`src/rtl/ctrl_pkg.sv`:
```
// ctrl_pkg: opcodes, ALU codes, FSM states, PC controls and trap causes for ctrl_fsm_mc
package ctrl_pkg;
   localparam logic [3:0] OP_LDRI = 4'hA, OP_STR = 4'hB, OP_JMP = 4'hC, OP_JZ = 4'hD,
                          OP_HALT = 4'hE, OP_ILLEGAL = 4'hF;
   localparam logic [2:0] ALU_MOV = 3'd0, ALU_ADD = 3'd1, ALU_SUB = 3'd2, ALU_AND = 3'd3, ALU_OR = 3'd4;
   localparam logic [1:0] PC_HOLD = 2'b00, PC_INC = 2'b01, PC_LOAD = 2'b10;
   localparam logic [1:0] TC_NONE = 2'b00, TC_IF = 2'b01, TC_EX = 2'b10, TC_MEM = 2'b11;
   typedef enum logic [2:0] {S_INIT, S_IF, S_ID, S_EX, S_MEM, S_WB, S_HALT, S_TRAP} state_t;
   function automatic logic is_alu(input logic [3:0] op);
      return op <= 4'd9;
   endfunction
endpackage

```
`src/rtl/ctrl_fsm_mc_if.sv`:
```
// ctrl_fsm_mc_if: handshake inputs and datapath controls between the controller (master) and datapath (slave)
interface ctrl_fsm_mc_if #(parameter int REG_ADDR_W = 2);
   localparam int NUM_REGS = 2 ** REG_ADDR_W;
   logic                  en_in, fetch_done, alu_done, mem_done, zero_flag, clr_trap;
   logic [3:0]            opcode;
   logic [REG_ADDR_W-1:0] rd;
   logic                  en_fetch_pulse, en_pc_pulse, en_group_pulse;
   logic [1:0]            pc_ctrl;
   logic [NUM_REGS-1:0]   reg_en;
   logic                  ldr_sel, alu_in_sel, en_str, en_ldr;
   logic [2:0]            alu_func;
   logic                  halted, trap;
   logic [1:0]            trap_cause;
   modport master (
      input  en_in, fetch_done, alu_done, mem_done, zero_flag, clr_trap, opcode, rd,
      output en_fetch_pulse, en_pc_pulse, en_group_pulse, pc_ctrl, reg_en, ldr_sel, alu_in_sel,
             en_str, en_ldr, alu_func, halted, trap, trap_cause
   );
   modport slave (
      output en_in, fetch_done, alu_done, mem_done, zero_flag, clr_trap, opcode, rd,
      input  en_fetch_pulse, en_pc_pulse, en_group_pulse, pc_ctrl, reg_en, ldr_sel, alu_in_sel,
             en_str, en_ldr, alu_func, halted, trap, trap_cause
   );
endinterface

```
`src/rtl/ctrl_watchdog.sv`:
```
// ctrl_watchdog: counts cycles waited for a done; flags timeout once WAIT_MAX cycles have passed
module ctrl_watchdog #(parameter int WAIT_MAX = 15) (
   input  logic clk,
   input  logic rst_n,
   input  logic clear,
   input  logic count_en,
   input  logic done,
   output logic timeout
);
   localparam int W = WAIT_MAX > 0 ? $clog2(WAIT_MAX + 1) : 1;
   logic [W-1:0] cnt;
   always_ff @(posedge clk or negedge rst_n)
      if (!rst_n) cnt <= '0;
      else if (clear) cnt <= '0;
      else if (count_en && !done) cnt <= cnt + W'(1);
   // a done arriving in the same cycle suppresses the timeout
   assign timeout = WAIT_MAX != 0 && count_en && !done && int'(cnt) == WAIT_MAX;
endmodule

```
`src/rtl/ctrl_fsm_mc.sv`:
```
// ctrl_fsm_mc: multicycle controller sequencing IF/ID/EX/MEM/WB with HALT, JZ and a watchdog trap
module ctrl_fsm_mc import ctrl_pkg::*; #(
   parameter int REG_ADDR_W = 2,
   parameter int WAIT_MAX   = 15
) (
   input logic          clk,
   input logic          rst_n,
   ctrl_fsm_mc_if.master bus
);
   localparam int NUM_REGS = 2 ** REG_ADDR_W;
   state_t     state, state_nxt;
   logic       entry, timeout, count_en, done, alu, ex, jmp_go;
   logic [1:0] cause, cause_nxt;
   logic [3:0] op;
   assign op = bus.opcode;
   assign alu = is_alu(op);
   assign ex = state == S_EX;
   assign jmp_go = op == OP_JMP || (op == OP_JZ && bus.zero_flag);
   always_comb begin
      count_en = state == S_IF || (ex && alu) || state == S_MEM;
      done = state == S_IF ? bus.fetch_done : ex ? bus.alu_done : bus.mem_done;
   end
   always_comb begin
      state_nxt = state;
      case (state)
         S_INIT:  state_nxt = bus.en_in ? S_IF : S_INIT;
         S_IF:    state_nxt = bus.fetch_done ? S_ID : timeout ? S_TRAP : S_IF;
         S_ID:    state_nxt = alu || op == OP_STR || op == OP_JMP || op == OP_JZ ? S_EX :
                              op == OP_LDRI ? S_MEM : op == OP_ILLEGAL ? S_TRAP : S_HALT;
         S_EX:    state_nxt = !alu ? (op == OP_STR ? S_MEM : S_IF) :
                              bus.alu_done ? S_WB : timeout ? S_TRAP : S_EX;
         S_MEM:   state_nxt = bus.mem_done ? (op == OP_LDRI ? S_WB : S_IF) : timeout ? S_TRAP : S_MEM;
         S_WB:    state_nxt = S_IF;
         S_HALT:  state_nxt = bus.en_in ? S_IF : S_HALT;
         S_TRAP:  state_nxt = bus.clr_trap ? S_INIT : S_TRAP;
         default: state_nxt = S_INIT;
      endcase
   end
   // the only way into TRAP from MEM or ID shares cause 11
   assign cause_nxt = state == S_TRAP ? (state_nxt == S_TRAP ? cause : TC_NONE) :
                      state_nxt == S_TRAP ? (state == S_IF ? TC_IF : ex ? TC_EX : TC_MEM) : cause;
   always_ff @(posedge clk or negedge rst_n)
      if (!rst_n) begin
         state <= S_INIT;
         entry <= 1'b0;
         cause <= TC_NONE;
      end else begin
         state <= state_nxt;
         entry <= state_nxt != state;
         cause <= cause_nxt;
      end
   ctrl_watchdog #(.WAIT_MAX(WAIT_MAX)) u_wd (
      .clk(clk), .rst_n(rst_n), .clear(state_nxt != state),
      .count_en(count_en), .done(done), .timeout(timeout)
   );
   always_comb begin
      bus.pc_ctrl = state == S_IF ? PC_INC : ex && jmp_go ? PC_LOAD : PC_HOLD;
      bus.alu_func = ex && alu ? op[3:1] : 3'b000;
      bus.alu_in_sel = ex && alu && op[0];
      bus.en_ldr = state == S_MEM && op == OP_LDRI;
      bus.ldr_sel = (state == S_MEM || state == S_WB) && op == OP_LDRI;
      bus.en_str = state == S_MEM && op == OP_STR;
      bus.reg_en = state == S_WB ? NUM_REGS'(1) << bus.rd : '0;
      bus.halted = state == S_HALT;
      bus.trap = state == S_TRAP;
      bus.trap_cause = cause;
      bus.en_fetch_pulse = entry && state == S_IF;
      bus.en_pc_pulse = entry && (state == S_IF || (ex && jmp_go));
      bus.en_group_pulse = entry && ex;
   end
endmodule

```
`src/flat_wrapper.sv`:
```
// flat-port wrapper written by rule: the top's interface ports become plain ports
module ctrl_fsm_mc_flat import ctrl_pkg::*;
#(
   parameter int REG_ADDR_W = 2,
   parameter int WAIT_MAX   = 15
)
  (clk, rst_n, bus_en_in, bus_fetch_done, bus_alu_done, bus_mem_done, bus_zero_flag, bus_clr_trap, bus_opcode, bus_rd, bus_en_fetch_pulse, bus_en_pc_pulse, bus_en_group_pulse, bus_pc_ctrl, bus_reg_en, bus_ldr_sel, bus_alu_in_sel, bus_en_str, bus_en_ldr, bus_alu_func, bus_halted, bus_trap, bus_trap_cause);
  ctrl_fsm_mc_if #(.REG_ADDR_W(REG_ADDR_W)) bus_i ();
  input logic clk;
  input logic rst_n;
  input wire logic [$bits(bus_i.en_in)-1:0] bus_en_in;
  input wire logic [$bits(bus_i.fetch_done)-1:0] bus_fetch_done;
  input wire logic [$bits(bus_i.alu_done)-1:0] bus_alu_done;
  input wire logic [$bits(bus_i.mem_done)-1:0] bus_mem_done;
  input wire logic [$bits(bus_i.zero_flag)-1:0] bus_zero_flag;
  input wire logic [$bits(bus_i.clr_trap)-1:0] bus_clr_trap;
  input wire logic [$bits(bus_i.opcode)-1:0] bus_opcode;
  input wire logic [$bits(bus_i.rd)-1:0] bus_rd;
  output wire logic [$bits(bus_i.en_fetch_pulse)-1:0] bus_en_fetch_pulse;
  output wire logic [$bits(bus_i.en_pc_pulse)-1:0] bus_en_pc_pulse;
  output wire logic [$bits(bus_i.en_group_pulse)-1:0] bus_en_group_pulse;
  output wire logic [$bits(bus_i.pc_ctrl)-1:0] bus_pc_ctrl;
  output wire logic [$bits(bus_i.reg_en)-1:0] bus_reg_en;
  output wire logic [$bits(bus_i.ldr_sel)-1:0] bus_ldr_sel;
  output wire logic [$bits(bus_i.alu_in_sel)-1:0] bus_alu_in_sel;
  output wire logic [$bits(bus_i.en_str)-1:0] bus_en_str;
  output wire logic [$bits(bus_i.en_ldr)-1:0] bus_en_ldr;
  output wire logic [$bits(bus_i.alu_func)-1:0] bus_alu_func;
  output wire logic [$bits(bus_i.halted)-1:0] bus_halted;
  output wire logic [$bits(bus_i.trap)-1:0] bus_trap;
  output wire logic [$bits(bus_i.trap_cause)-1:0] bus_trap_cause;
  assign bus_i.en_in = bus_en_in;
  assign bus_i.fetch_done = bus_fetch_done;
  assign bus_i.alu_done = bus_alu_done;
  assign bus_i.mem_done = bus_mem_done;
  assign bus_i.zero_flag = bus_zero_flag;
  assign bus_i.clr_trap = bus_clr_trap;
  assign bus_i.opcode = bus_opcode;
  assign bus_i.rd = bus_rd;
  assign bus_en_fetch_pulse = bus_i.en_fetch_pulse;
  assign bus_en_pc_pulse = bus_i.en_pc_pulse;
  assign bus_en_group_pulse = bus_i.en_group_pulse;
  assign bus_pc_ctrl = bus_i.pc_ctrl;
  assign bus_reg_en = bus_i.reg_en;
  assign bus_ldr_sel = bus_i.ldr_sel;
  assign bus_alu_in_sel = bus_i.alu_in_sel;
  assign bus_en_str = bus_i.en_str;
  assign bus_en_ldr = bus_i.en_ldr;
  assign bus_alu_func = bus_i.alu_func;
  assign bus_halted = bus_i.halted;
  assign bus_trap = bus_i.trap;
  assign bus_trap_cause = bus_i.trap_cause;
  ctrl_fsm_mc #(.REG_ADDR_W(REG_ADDR_W), .WAIT_MAX(WAIT_MAX)) u_core (.clk(clk), .rst_n(rst_n), .bus(bus_i));
endmodule
```
`config.mk`:
```
export PLATFORM = ihp-sg13g2
export DESIGN_NAME = ctrl_fsm_mc_flat
export DESIGN_NICKNAME = d
export VERILOG_FILES = /design/src/rtl/ctrl_pkg.sv /design/src/rtl/ctrl_fsm_mc_if.sv /design/src/rtl/ctrl_watchdog.sv /design/src/rtl/ctrl_fsm_mc.sv /design/src/flat_wrapper.sv
export SDC_FILE = /design/constraint.sdc
export NUM_CORES = 1
export LEC_CHECK = 0
export ABC_AREA = 1
export BUFFER_PORTS_ARGS = -buffer_cell sg13g2_buf_1
export CORE_AREA = 20 20 83 86
export DETAILED_ROUTE_END_ITERATION = 12
export DIE_AREA = 0 0 103 106
export PLACE_DENSITY = 0.66
export SLEW_MARGIN = 20
export SYNTH_ARGS = -nofsm -noshare
export SYNTH_HDL_FRONTEND = slang
export SYNTH_SLANG_ARGS = --single-unit
```
`constraint.sdc`:
```
create_clock -name clk -period 1.3 [get_ports clk]
set_clock_uncertainty 0.05 [all_clocks]
set_input_delay 0.26 -clock clk [delete_from_list [all_inputs] [get_ports clk]]
set_output_delay 0.26 -clock clk [all_outputs]
set_load 0.02 [all_outputs]
```
==> results of run 1 <==
cells in the mapped netlist (all sizes together):
library cell	n	area [sq um]
dfrbpq	10	490
nor2b	7	70.8
a21oi	5	45.4
o21ai	4	36.3
xnor2	4	58.1
nand2	34	298
a21o	1	12.7
nor4	1	10.9
and2	1	9.07
inv	20	116
nand2b	4	36.3
and3	1	12.7
nor3	11	107
nand3	6	54.4
nand3b	1	12.7
nor2	20	149
power groups by stage:
stage                     clock (mW)  combinational, mW  sequential, mW
final                          0.119               1.25           0.627
after global routing           0.132               1.37           0.634
after CTS                      0.120               1.10           0.625
after detailed placement           0              0.917           0.630
after global placement             0              0.895           0.626
after floorplan                    0              0.524           0.643
path summary, 6_finish.rpt:
path                                             to                from  cells past startpoint
min                        u_core.bus.trap_cause[0]               rst_n                      1
min reg2reg                      u_core.u_wd.cnt[3]  u_core.u_wd.cnt[3]                      2
max reg2reg                      u_core.u_wd.cnt[1]     u_core.state[0]                     13
max                              u_core.u_wd.cnt[1]     u_core.state[0]                     13
max in group asynchronous           u_core.state[0]               rst_n                      2
min in group clk                 u_core.u_wd.cnt[3]  u_core.u_wd.cnt[3]                      2
final cells by class:
cell class	instances	area, sq um
Fill cell	222	1340
Multi-Input combinational cell	100	1010
Timing Repair Buffer	98	778
Sequential cell	10	495
Inverter	20	122
Clock buffer	4	34.5
logic make-up after synthesis:
family / count (synthesis) / share of synthesized area
compound gates: 10 / 0.0621
xor+xnor: 4 / 0.0382
buf+inv: 20 / 0.0765
flops: 10 / 0.323
simple gates: 86 / 0.501
metrics by stage:
step                area, sq um  utilization
floorplan                  1530            -
global placement           2090        0.554
detailed placement         2090        0.554
CTS                        2270        0.602
global route               2430        0.645
finish                     2430        0.645
registers in the layout (all words and copies together) (netlist names):
name,count
u_core.u_wd.cnt,4
u_core.state,3
u_core.entry,1
u_core.bus.trap_cause,2
critical path: stages (launching register included):
cell and delay [ps]:
dfrbpq_2 230, nor2b_2 170, nand2_2 90, nand2_2 40, nand2_2 50, nand2_2 50, nand2_2 90, nand2_2 60
nand2_2 70, nand2_2 50, xnor2_1 90, nand3_1 100, buf_4 100, nor2b_1 50
routing by layer:
metal | vias to the layer above | part of all wire | routed length, microns | GRT usage
Metal5 | - | 0 | 0 | 0
Metal4 | 2 | 0.044 | 193 | 0
Metal3 | 33 | 0.37 | 1590 | 0.0675
Metal2 | 519 | 0.59 | 2570 | 0.156
Metal1 | 617 | - | - | -
repair_timing:
item	CTS	global route
hold endpoints to repair	0	0
setup buffers	12	11
setup endpoints to repair	19	22
resized for setup	15	21
pin swaps	6	9
==> metrics.cfg, run 1 <==
[yosys]
avgSynthCellArea_sq_um = 11.7
synthDistinctLibCells = 22
synth_seq_cells = 10
ys_warn_count = 1
ys_seq_area_frac = 0.323
syn_area_sq_mm = 0.00152
syn_inst = 130
syn_nets = 144

[drt]
drtAntennaViolNets = 0
drc = 0
drt_pass1_iterations = 4
routed_wl_microns = 4350
detail_route.wl_per_cell_microns = 18.7
vias = 1171
initialDrtViolationCount = 83
viasPerCell = 5.05

[floorplan]
die_h_microns = 106
initial_core_util = 0.402
dieArea_sq_mm = 0.0109
die_w_microns = 103
coreArea_sq_mm = 0.00377
rows = 16
tap_cells = 0
ios = 34

[finish]
areaGrowthSynthToFinish_pct = 60.3
drive_above_1_share = 0.272
antennaDiodeCount = 0
mostFrequentLayoutCells = buf_1, buf_2, nand2_1, inv_1, nand2_2
layout_commonest_cell = buf_1
layout.nets = 247
finalNonFillerCells = 232

[setup_path]
arrival_ps = 1410
path_max_fanout = 6
end_kind = register
required_ps = 1300
r2r_slack_ps = -110
worstSetupPathType = reg2reg
start_kind = register

[clocking]
tritoncts = built
clkTransAtPathRegs_ps = 60
cts_buffer_depth = 2
hold_buffers = 0
cts_sinks = 10
numCtsBuffers = 3
cts_root_buffer = buf_2
clk_latency_ps = 160
htreeDepth = 1

[timing]
period_minus_slack_ps = 1410
period_share = 1.09
setup_violations = 10
worstMarginPinSlew_ps = 226
worst_slack_ps = -114
rsz0062_at_grt = true
whs_ps = 240
final-hold-violation-count = 0
fmax_mhz = 707
tns_ps = -872
drv_fanout = 0
slew_headroom = 0.910
slew_violations = 0

[power_and_ir_drop]
power_mw = 2.00
p_per_area_mw_per_mm2 = 821
sequentialPowerShare = 0.314
switchingPower_mw = 0.786
swShare = 0.393
vdd_ir_drop_max_mv = 9.65
p_int_mw = 1.21
combPwrFrac = 0.627
cellLeakagePower_nw = 96.4
clockPowerShare = 0.060

[run_status]
status = finished, violations left
violations = setup timing

[placement]
dp_slack_ps = -274
numPlacedInstances = 206
place.gp.congestion = 0.522
port_buffers = 33
hpwl_microns = 3310

[job]
maxCapViolCount = 0

[global_routing]
gr-usage-all-layers = 0.0524
grt_max_degree = 9
grt_pass1_vias = 1106
grt_overflow = 0
grt_pass1_wl_microns = 6470
antenna_found_initial = 0

[min_path]
hold_class = in2async

Power figures use the tool's default switching activity.
==> run 2: changes to the inputs <==
--- a/config.mk
+++ b/config.mk
@@ -5,12 +5,11 @@
 export SDC_FILE = /design/constraint.sdc
 export NUM_CORES = 1
 export LEC_CHECK = 0
-export ABC_AREA = 1
-export BUFFER_PORTS_ARGS = -buffer_cell sg13g2_buf_1
+export BUFFER_PORTS_ARGS = -buffer_cell sg13g2_buf_2
 export CORE_AREA = 20 20 83 86
 export DETAILED_ROUTE_END_ITERATION = 12
 export DIE_AREA = 0 0 103 106
-export PLACE_DENSITY = 0.66
+export PLACE_DENSITY = 0.71
 export SLEW_MARGIN = 20
 export SYNTH_ARGS = -nofsm -noshare
 export SYNTH_HDL_FRONTEND = slang
==> run 2 against run 1 <==
Net effect:
- the flow still finishes with violations (setup timing)
- sequential share of layout area down 1.5 points
- via count up 11%
- sequential power increased by 0.6%
- synthesized area is 11% higher
- critical path depth decreased by 7
- die area unchanged
- clock power fell by 16%
- global-route usage is 0.58 points higher
- count of clock-buffer cells in the layout down 1
- non-clock buffer count down 2
- critical path type is now reg2out
- critical endpoint is now bus_en_pc_pulse
- largest cell class unchanged
==> metrics.cfg, run 2 <==
[yosys]
synthTopCellsByCount = nor2_1, nand2_1, dfrbpq_1, nor2b_1  ; was nand2_1, nor2_1, inv_1
synth_simple_gate_area_share = 0.444  ; was 0.501
syn_nets = 147  ; was 144
ys_warn_count = 1  ; unchanged
yosysTopAreaCell = dfrbpq_1  ; unchanged
syn_inst = 133  ; was 130
synth_seq_cells = 10  ; unchanged
synth_compound_gate_area_share = 0.145  ; was 0.0621
synthMuxAreaShare = 0.0108  ; was 0
ys.flop_type = dfrbpq_1  ; unchanged
syn_area_sq_mm = 0.00169  ; was 0.00152 sq mm
yosysTopAreaCellShare = 0.290  ; was 0.323
ys_seq_area_frac = 0.290  ; was 0.323
synth_comb_area_leader = simple AND/OR/NAND/NOR gates  ; unchanged
avgSynthCellArea_sq_um = 12.7  ; was 11.7 sq um
synth-xor-area-share = 0.0344  ; was 0.0382
synthTopCellsByArea = dfrbpq_1, nor2_1, nor2b_1  ; was dfrbpq_1, nand2_2, nand2_1
synthDistinctLibCells = 30  ; was 22
synth_most_common_cell = nor2_1  ; was nand2_1

[global_routing]
grt_overflow = 0  ; unchanged
antenna_found_initial = 0  ; unchanged
grt_max_degree = 9  ; unchanged
gr-usage-all-layers = 0.0582  ; was 0.0524
grt_pass1_vias = 1183  ; was 1106
grt_pass1_wl_microns = 7210  ; was 6470 microns

[timing]
worstMarginPinSlew_ps = 229  ; was 226 ps
slew_violations = 0  ; unchanged
period_minus_slack_ps = 1360  ; was 1410 ps
drv_fanout = 0  ; unchanged
setup_violations = 12  ; was 10
rsz0062_at_grt = true  ; unchanged
tns_ps = -315  ; was -872 ps
fmax_mhz = 737  ; was 707 MHz
slew_headroom = 0.909  ; was 0.910
worst_slack_ps = -56.5  ; was -114 ps
period_share = 1.04  ; was 1.09
final-hold-violation-count = 0  ; unchanged

[clocking]
htreeDepth = 1  ; unchanged
hold_buffers = 0  ; unchanged
cts_root_buffer = buf_2  ; unchanged
tritoncts = built  ; unchanged
clk_latency_ps = 150  ; was 160 ps
numCtsBuffers = 3  ; unchanged
cts_sinks = 10  ; unchanged
cts_buffer_depth = 2  ; unchanged
clkTransAtPathRegs_ps = 50  ; was 60 ps

[setup_path]
path_max_fanout = 6  ; unchanged
required_ps = 990  ; was 1300 ps
slowest_stage = dfrbpq_2  ; unchanged
arrival_ps = 1050  ; was 1410 ps
worstSetupPathType = reg2out  ; was reg2reg
cpPeakStageDelay_ps = 220  ; was 230 ps
start_kind = register  ; unchanged
crit_chain = nand3b_1, buf_2, nor4_2, o21ai_1, inv_1, buf_8  ; was nor2b_2, nand2_2, nand2_2, nand2_2, nand2_2, nand2_2, nand2_2, nand2_2, nand2_2, xnor2_1, nand3_1, buf_4, nor2b_1
end_kind = primary output  ; was register

[drt]
routed_wl_microns = 4800  ; was 4350 microns
drtAntennaViolNets = 0  ; unchanged
initialDrtViolationCount = 89  ; was 83
dr_wl_metal4_microns = 223  ; was 193 microns
metal2Wirelength_microns = 2710  ; was 2570 microns
drt_pass1_iterations = 4  ; unchanged
vias = 1296  ; was 1171
detail_route.wl_per_cell_microns = 21.1  ; was 18.7 microns
drc = 0  ; unchanged
routed-wl-metal3_microns = 1860  ; was 1590 microns
viasPerCell = 5.71  ; was 5.05

[finish]
layout_commonest_cell = buf_1  ; unchanged
mostFrequentLayoutCells = buf_1, buf_2, nor2_1, nand2_1, buf_8  ; was buf_1, buf_2, nand2_1, inv_1, nand2_2
areaGrowthSynthToFinish_pct = 55.8  ; was 60.3%
layout.nets = 243  ; was 247
finalNonFillerCells = 227  ; was 232
antennaDiodeCount = 0  ; unchanged
drive_above_1_share = 0.300  ; was 0.272
largest_reg_flops = 4  ; unchanged
top_register = u_core.u_wd.cnt  ; unchanged

[floorplan]
tap_cells = 0  ; unchanged
rows = 16  ; unchanged
initial_core_util = 0.447  ; was 0.402
die_w_microns = 103  ; unchanged
coreArea_sq_mm = 0.00377  ; unchanged
die_h_microns = 106  ; unchanged
ios = 34  ; unchanged
dieArea_sq_mm = 0.0109  ; unchanged

[placement]
hpwl_microns = 3600  ; was 3310 microns
numPlacedInstances = 204  ; was 206
port_buffers = 33  ; unchanged
place.gp.congestion = 0.515  ; was 0.522

[power_and_ir_drop]
p_per_area_mw_per_mm2 = 771  ; was 821 mW/mm^2
vdd_ir_drop_max_mv = 9.46  ; was 9.65 mV
cellLeakagePower_nw = 91.7  ; was 96.4 nW

[job]
maxCapViolCount = 0  ; unchanged

[run_status]
violations = setup timing  ; unchanged
status = finished, violations left  ; unchanged

[min_path]
hold_class = in2async  ; unchanged

[run 2: power breakdown]
group | internal (mW) | switching (mW) | total, mW
clock | 0.0457 | 0.0542 | 0.0999
sequential | 0.570 | 0.0617 | 0.631
combinational | 0.649 | 0.646 | 1.30
[run 2: logic make-up after synthesis]
| logic type | after synthesis |
|---|---|
| AND/OR/NAND/NOR | 81 |
| AO/OA/AOI/OAI | 23 |
| buffers and inverters | 14 |
| flip-flops | 10 |
| XOR/XNOR | 4 |
| multiplexers | 1 |
[run 2: path summary, 6_finish.rpt]
path | startpoint | to | slack [ps] | cells past startpoint
worst max-delay path | u_core.state[2] | bus_en_pc_pulse | -60 | 6
worst min-delay path | rst_n | u_core.u_wd.cnt[0] | 240 | 1
worst max register to register | u_core.state[2] | u_core.u_wd.cnt[1] | -40 | 8
worst min register to register | u_core.bus.trap_cause[1] | u_core.bus.trap_cause[1] | 320 | 2
max in group asynchronous | rst_n | u_core.bus.trap_cause[1] | 690 | 2
min in group clk | u_core.bus.trap_cause[1] | u_core.bus.trap_cause[1] | 320 | 2
[run 2: routing by layer]
| metal | part of all wire | GRT usage | up-vias |
|---|---|---|---|
| Metal5 | 0 | 0 | - |
| Metal4 | 0.047 | 0 | 0 |
| Metal3 | 0.39 | 0.0800 | 44 |
| Metal2 | 0.57 | 0.166 | 598 |
| Metal1 | - | - | 654 |
[run 2: final cells by class]
class	instances	area (sq um)
fillers	192	1140
multi-input cells	109	1120
repair buffers	96	934
flip-flops and latches	10	495
inverters	9	49.0
clock buffers	3	27.2
[run 2: through the flow]
| stage | setup WS (ps) | instance area (sq um) | total power [mW] | hold slack [ps] | utilization |
|---|---|---|---|---|---|
| 2_1_floorplan | 58.6 | 1700 | 1.30 | 264 | - |
| 3_3_place_gp | -132 | 2250 | 1.60 | 295 | 0.597 |
| 3_5_place_dp | -127 | 2250 | 1.62 | 303 | 0.597 |
| 4_1_cts | -25.6 | 2400 | 1.83 | 233 | 0.635 |
| 5_1_grt | -134 | 2630 | 2.16 | 230 | 0.697 |
| 6_report | -56.5 | 2630 | 2.03 | 239 | 0.697 |
[run 2: timing repair]
action / 4_1_cts / 5_1_grt
gates resized for setup: 14 / 14
setup buffers: 8 / 13
endpoints found under the setup margin: 18 / 21
pin swaps: 4 / 15
[run 2: critical path, delay by kind of cell (launching register included)]
family                 cells  cell delay, ps
and+or+nand+nor            2             310
DFF                        1             220
buffers and inverters      3             290
AOI/OAI and AO/OA          1              90
==> run 3: changes to the inputs <==
--- a/config.mk
+++ b/config.mk
@@ -6,9 +6,9 @@
 export NUM_CORES = 1
 export LEC_CHECK = 0
 export BUFFER_PORTS_ARGS = -buffer_cell sg13g2_buf_2
-export CORE_AREA = 20 20 83 86
+export CORE_AREA = 18 18 81 84
 export DETAILED_ROUTE_END_ITERATION = 12
-export DIE_AREA = 0 0 103 106
+export DIE_AREA = 0 0 99 102
 export PLACE_DENSITY = 0.71
 export SLEW_MARGIN = 20
 export SYNTH_ARGS = -nofsm -noshare
==> constraint.sdc (replaced) <==
create_clock -name clk -period 1.6 [get_ports clk]
set_clock_uncertainty 0.05 [all_clocks]
set_input_delay 0.32 -clock clk [delete_from_list [all_inputs] [get_ports clk]]
set_output_delay 0.32 -clock clk [all_outputs]
set_load 0.02 [all_outputs]
==> run 3 against run 2 <==
Net effect:
- the run now ends clean
- setup slack gained 180 ps
- routed wire length decreased by 19%
- critical path depth fell by 1
- worst hold slack better by 57 ps
- via count fell by 20%
==> metrics.cfg, run 3 (synthesis results as in run 2) <==
[drt]
detail_route.wl_per_cell_microns = 22.1  ; was 21.1 microns
vias = 1041  ; was 1296
initialDrtViolationCount = 56  ; was 89
drc = 0  ; unchanged
routed_wl_microns = 3860  ; was 4800 microns
drt_pass1_iterations = 4  ; unchanged
drtAntennaViolNets = 0  ; unchanged
viasPerCell = 5.95  ; was 5.71

[setup_path]
start_kind = register  ; unchanged
arrival_ps = 1100  ; was 1050 ps
end_kind = primary output  ; unchanged
path_max_fanout = 7  ; was 6
r2r_slack_ps = 140  ; was -40 ps
required_ps = 1230  ; was 990 ps
ff2ff_path_depth = 8  ; unchanged
worstSetupPathType = reg2out  ; unchanged

[finish]
drive_above_1_share = 0.257  ; was 0.300
largest_reg_flops = 4  ; unchanged
layout.nets = 191  ; was 243
n_fill_cell = 264  ; was 192
top_register = u_core.u_wd.cnt  ; unchanged
areaGrowthSynthToFinish_pct = 20.2  ; was 55.8%
antennaDiodeCount = 0  ; unchanged
finalNonFillerCells = 175  ; was 227
mostFrequentLayoutCells = buf_2, nor2_1, nand2_1  ; was buf_1, buf_2, nor2_1, nand2_1, buf_8
layout_commonest_cell = buf_2  ; was buf_1
final_cell_area_sq_mm = 0.00203  ; was 0.00263 sq mm

[placement]
hpwl_microns = 3300  ; was 3600 microns
port_buffers = 33  ; unchanged
dpl_cell_area_sq_mm = 0.00198  ; was 0.00225 sq mm
numPlacedInstances = 171  ; was 204
dp_slack_ps = 84.5  ; was -127 ps
place.gp.congestion = 0.472  ; was 0.515

[timing]
period_share = 0.920
final-hold-violation-count = 0  ; unchanged
drv_fanout = 0  ; unchanged
worst_slack_ps = 128  ; was -56.5 ps
worstMarginPinSlew_ps = 358  ; was 229 ps
fmax_mhz = 679
slew_headroom = 0.857  ; was 0.909
period_minus_slack_ps = 1470
tns_ps = 0  ; was -315 ps
setup_violations = 0  ; was 12
slew_violations = 0  ; unchanged
rsz0062_at_grt = false  ; was true

[power_and_ir_drop]
vdd_ir_drop_max_mv = 4.74  ; was 9.46 mV
swShare = 0.399  ; was 0.376
cellLeakagePower_nw = 129  ; was 91.7 nW
p_per_area_mw_per_mm2 = 645  ; was 771 mW/mm^2
p_int_mw = 0.787  ; was 1.26 mW
combPwrFrac = 0.553  ; was 0.639
clockPowerShare = 0.061  ; was 0.049
switchingPower_mw = 0.522  ; was 0.762 mW
sequentialPowerShare = 0.386  ; was 0.312

[floorplan]
initial_core_util = 0.421  ; was 0.447
die_h_microns = 102  ; was 106 microns
die_w_microns = 99  ; was 103 microns
coreArea_sq_mm = 0.00401  ; was 0.00377 sq mm
dieArea_sq_mm = 0.0101  ; was 0.0109 sq mm
tap_cells = 0  ; unchanged
rows = 17  ; was 16
ios = 34  ; unchanged

[clocking]
hold_buffers = 0  ; unchanged
cts_root_buffer = buf_2  ; unchanged
numCtsBuffers = 3  ; unchanged
clkTransAtPathRegs_ps = 50  ; about the same
tritoncts = built  ; unchanged
htreeDepth = 1  ; unchanged
cts_buffer_depth = 2  ; unchanged
cts_sinks = 10  ; unchanged
clk_latency_ps = 150  ; about the same

[global_routing]
grt_max_degree = 9  ; unchanged
antenna_found_initial = 0  ; unchanged
grt_pass1_wl_microns = 6110  ; was 7210 microns
grt_overflow = 0  ; unchanged
gr-usage-all-layers = 0.0538  ; was 0.0582
grt_pass1_vias = 984  ; was 1183

[job]
maxCapViolCount = 0  ; unchanged

[min_path]
hold_class = in2async  ; unchanged

[run_status]
status = complete, no violations  ; was finished, violations left

[run 3: per-layer routing]
metal | GRT usage | wire length (microns) | share of wire | up-vias
Metal1 | - | - | - | 550
Metal2 | 0.147 | 2230 | 0.58 | 473
Metal3 | 0.0758 | 1560 | 0.40 | 18
Metal4 | 0 | 72 | 0.019 | 0
Metal5 | 0 | 0 | 0 | -
[run 3: worst max-delay path: stages (launching register included)]
cell	delay (ps)
dfrbpq_1	260
nand3b_1	170
buf_1	130
nor2b_1	170
and2_1	130
buf_2	100
[run 3: metrics by stage]
step | total power, mW | hold slack, ps | utilization
global route | 1.42 | 293 | 0.506
CTS | 1.31 | 297 | 0.503
global placement | 1.21 | 289 | 0.494
finish | 1.31 | 296 | 0.506
detailed placement | 1.22 | 290 | 0.494
floorplan | 1.06 | 264 | -
[run 3: repair_timing]
action / in CTS / in global routing
setup buffers: 1 / 0
pin swaps: 1 / 0
resized for setup: 0 / 2
setup endpoints to repair: 1 / 2
[run 3: path summary, 6_finish.rpt]
kind / startpoint / end
min: rst_n / u_core.bus.trap_cause[1]
min in group clk: u_core.u_wd.cnt[3] / u_core.u_wd.cnt[3]
max in group asynchronous: rst_n / u_core.entry
max reg2reg: u_core.state[1] / u_core.u_wd.cnt[2]
min reg2reg: u_core.u_wd.cnt[3] / u_core.u_wd.cnt[3]
max: u_core.state[1] / bus_alu_func[0]
[run 3: final cells by class]
type	count	area [sq um]	share of cell area
flip-flops and latches	10	490	0.242
repair buffers	44	381	0.188
inverters	9	49.0	0.0242
clock buffers	3	27.2	0.0134
multi-input cells	109	1080	0.533
[run 3: power groups by stage]
stage / logic (mW) / clock network (mW) / registers, mW
6_report: 0.724 / 0.0803 / 0.505
5_1_grt: 0.806 / 0.0952 / 0.515
4_1_cts: 0.721 / 0.0823 / 0.506
3_5_place_dp: 0.711 / 0 / 0.512
3_3_place_gp: 0.701 / 0 / 0.510
2_1_floorplan: 0.547 / 0 / 0.509
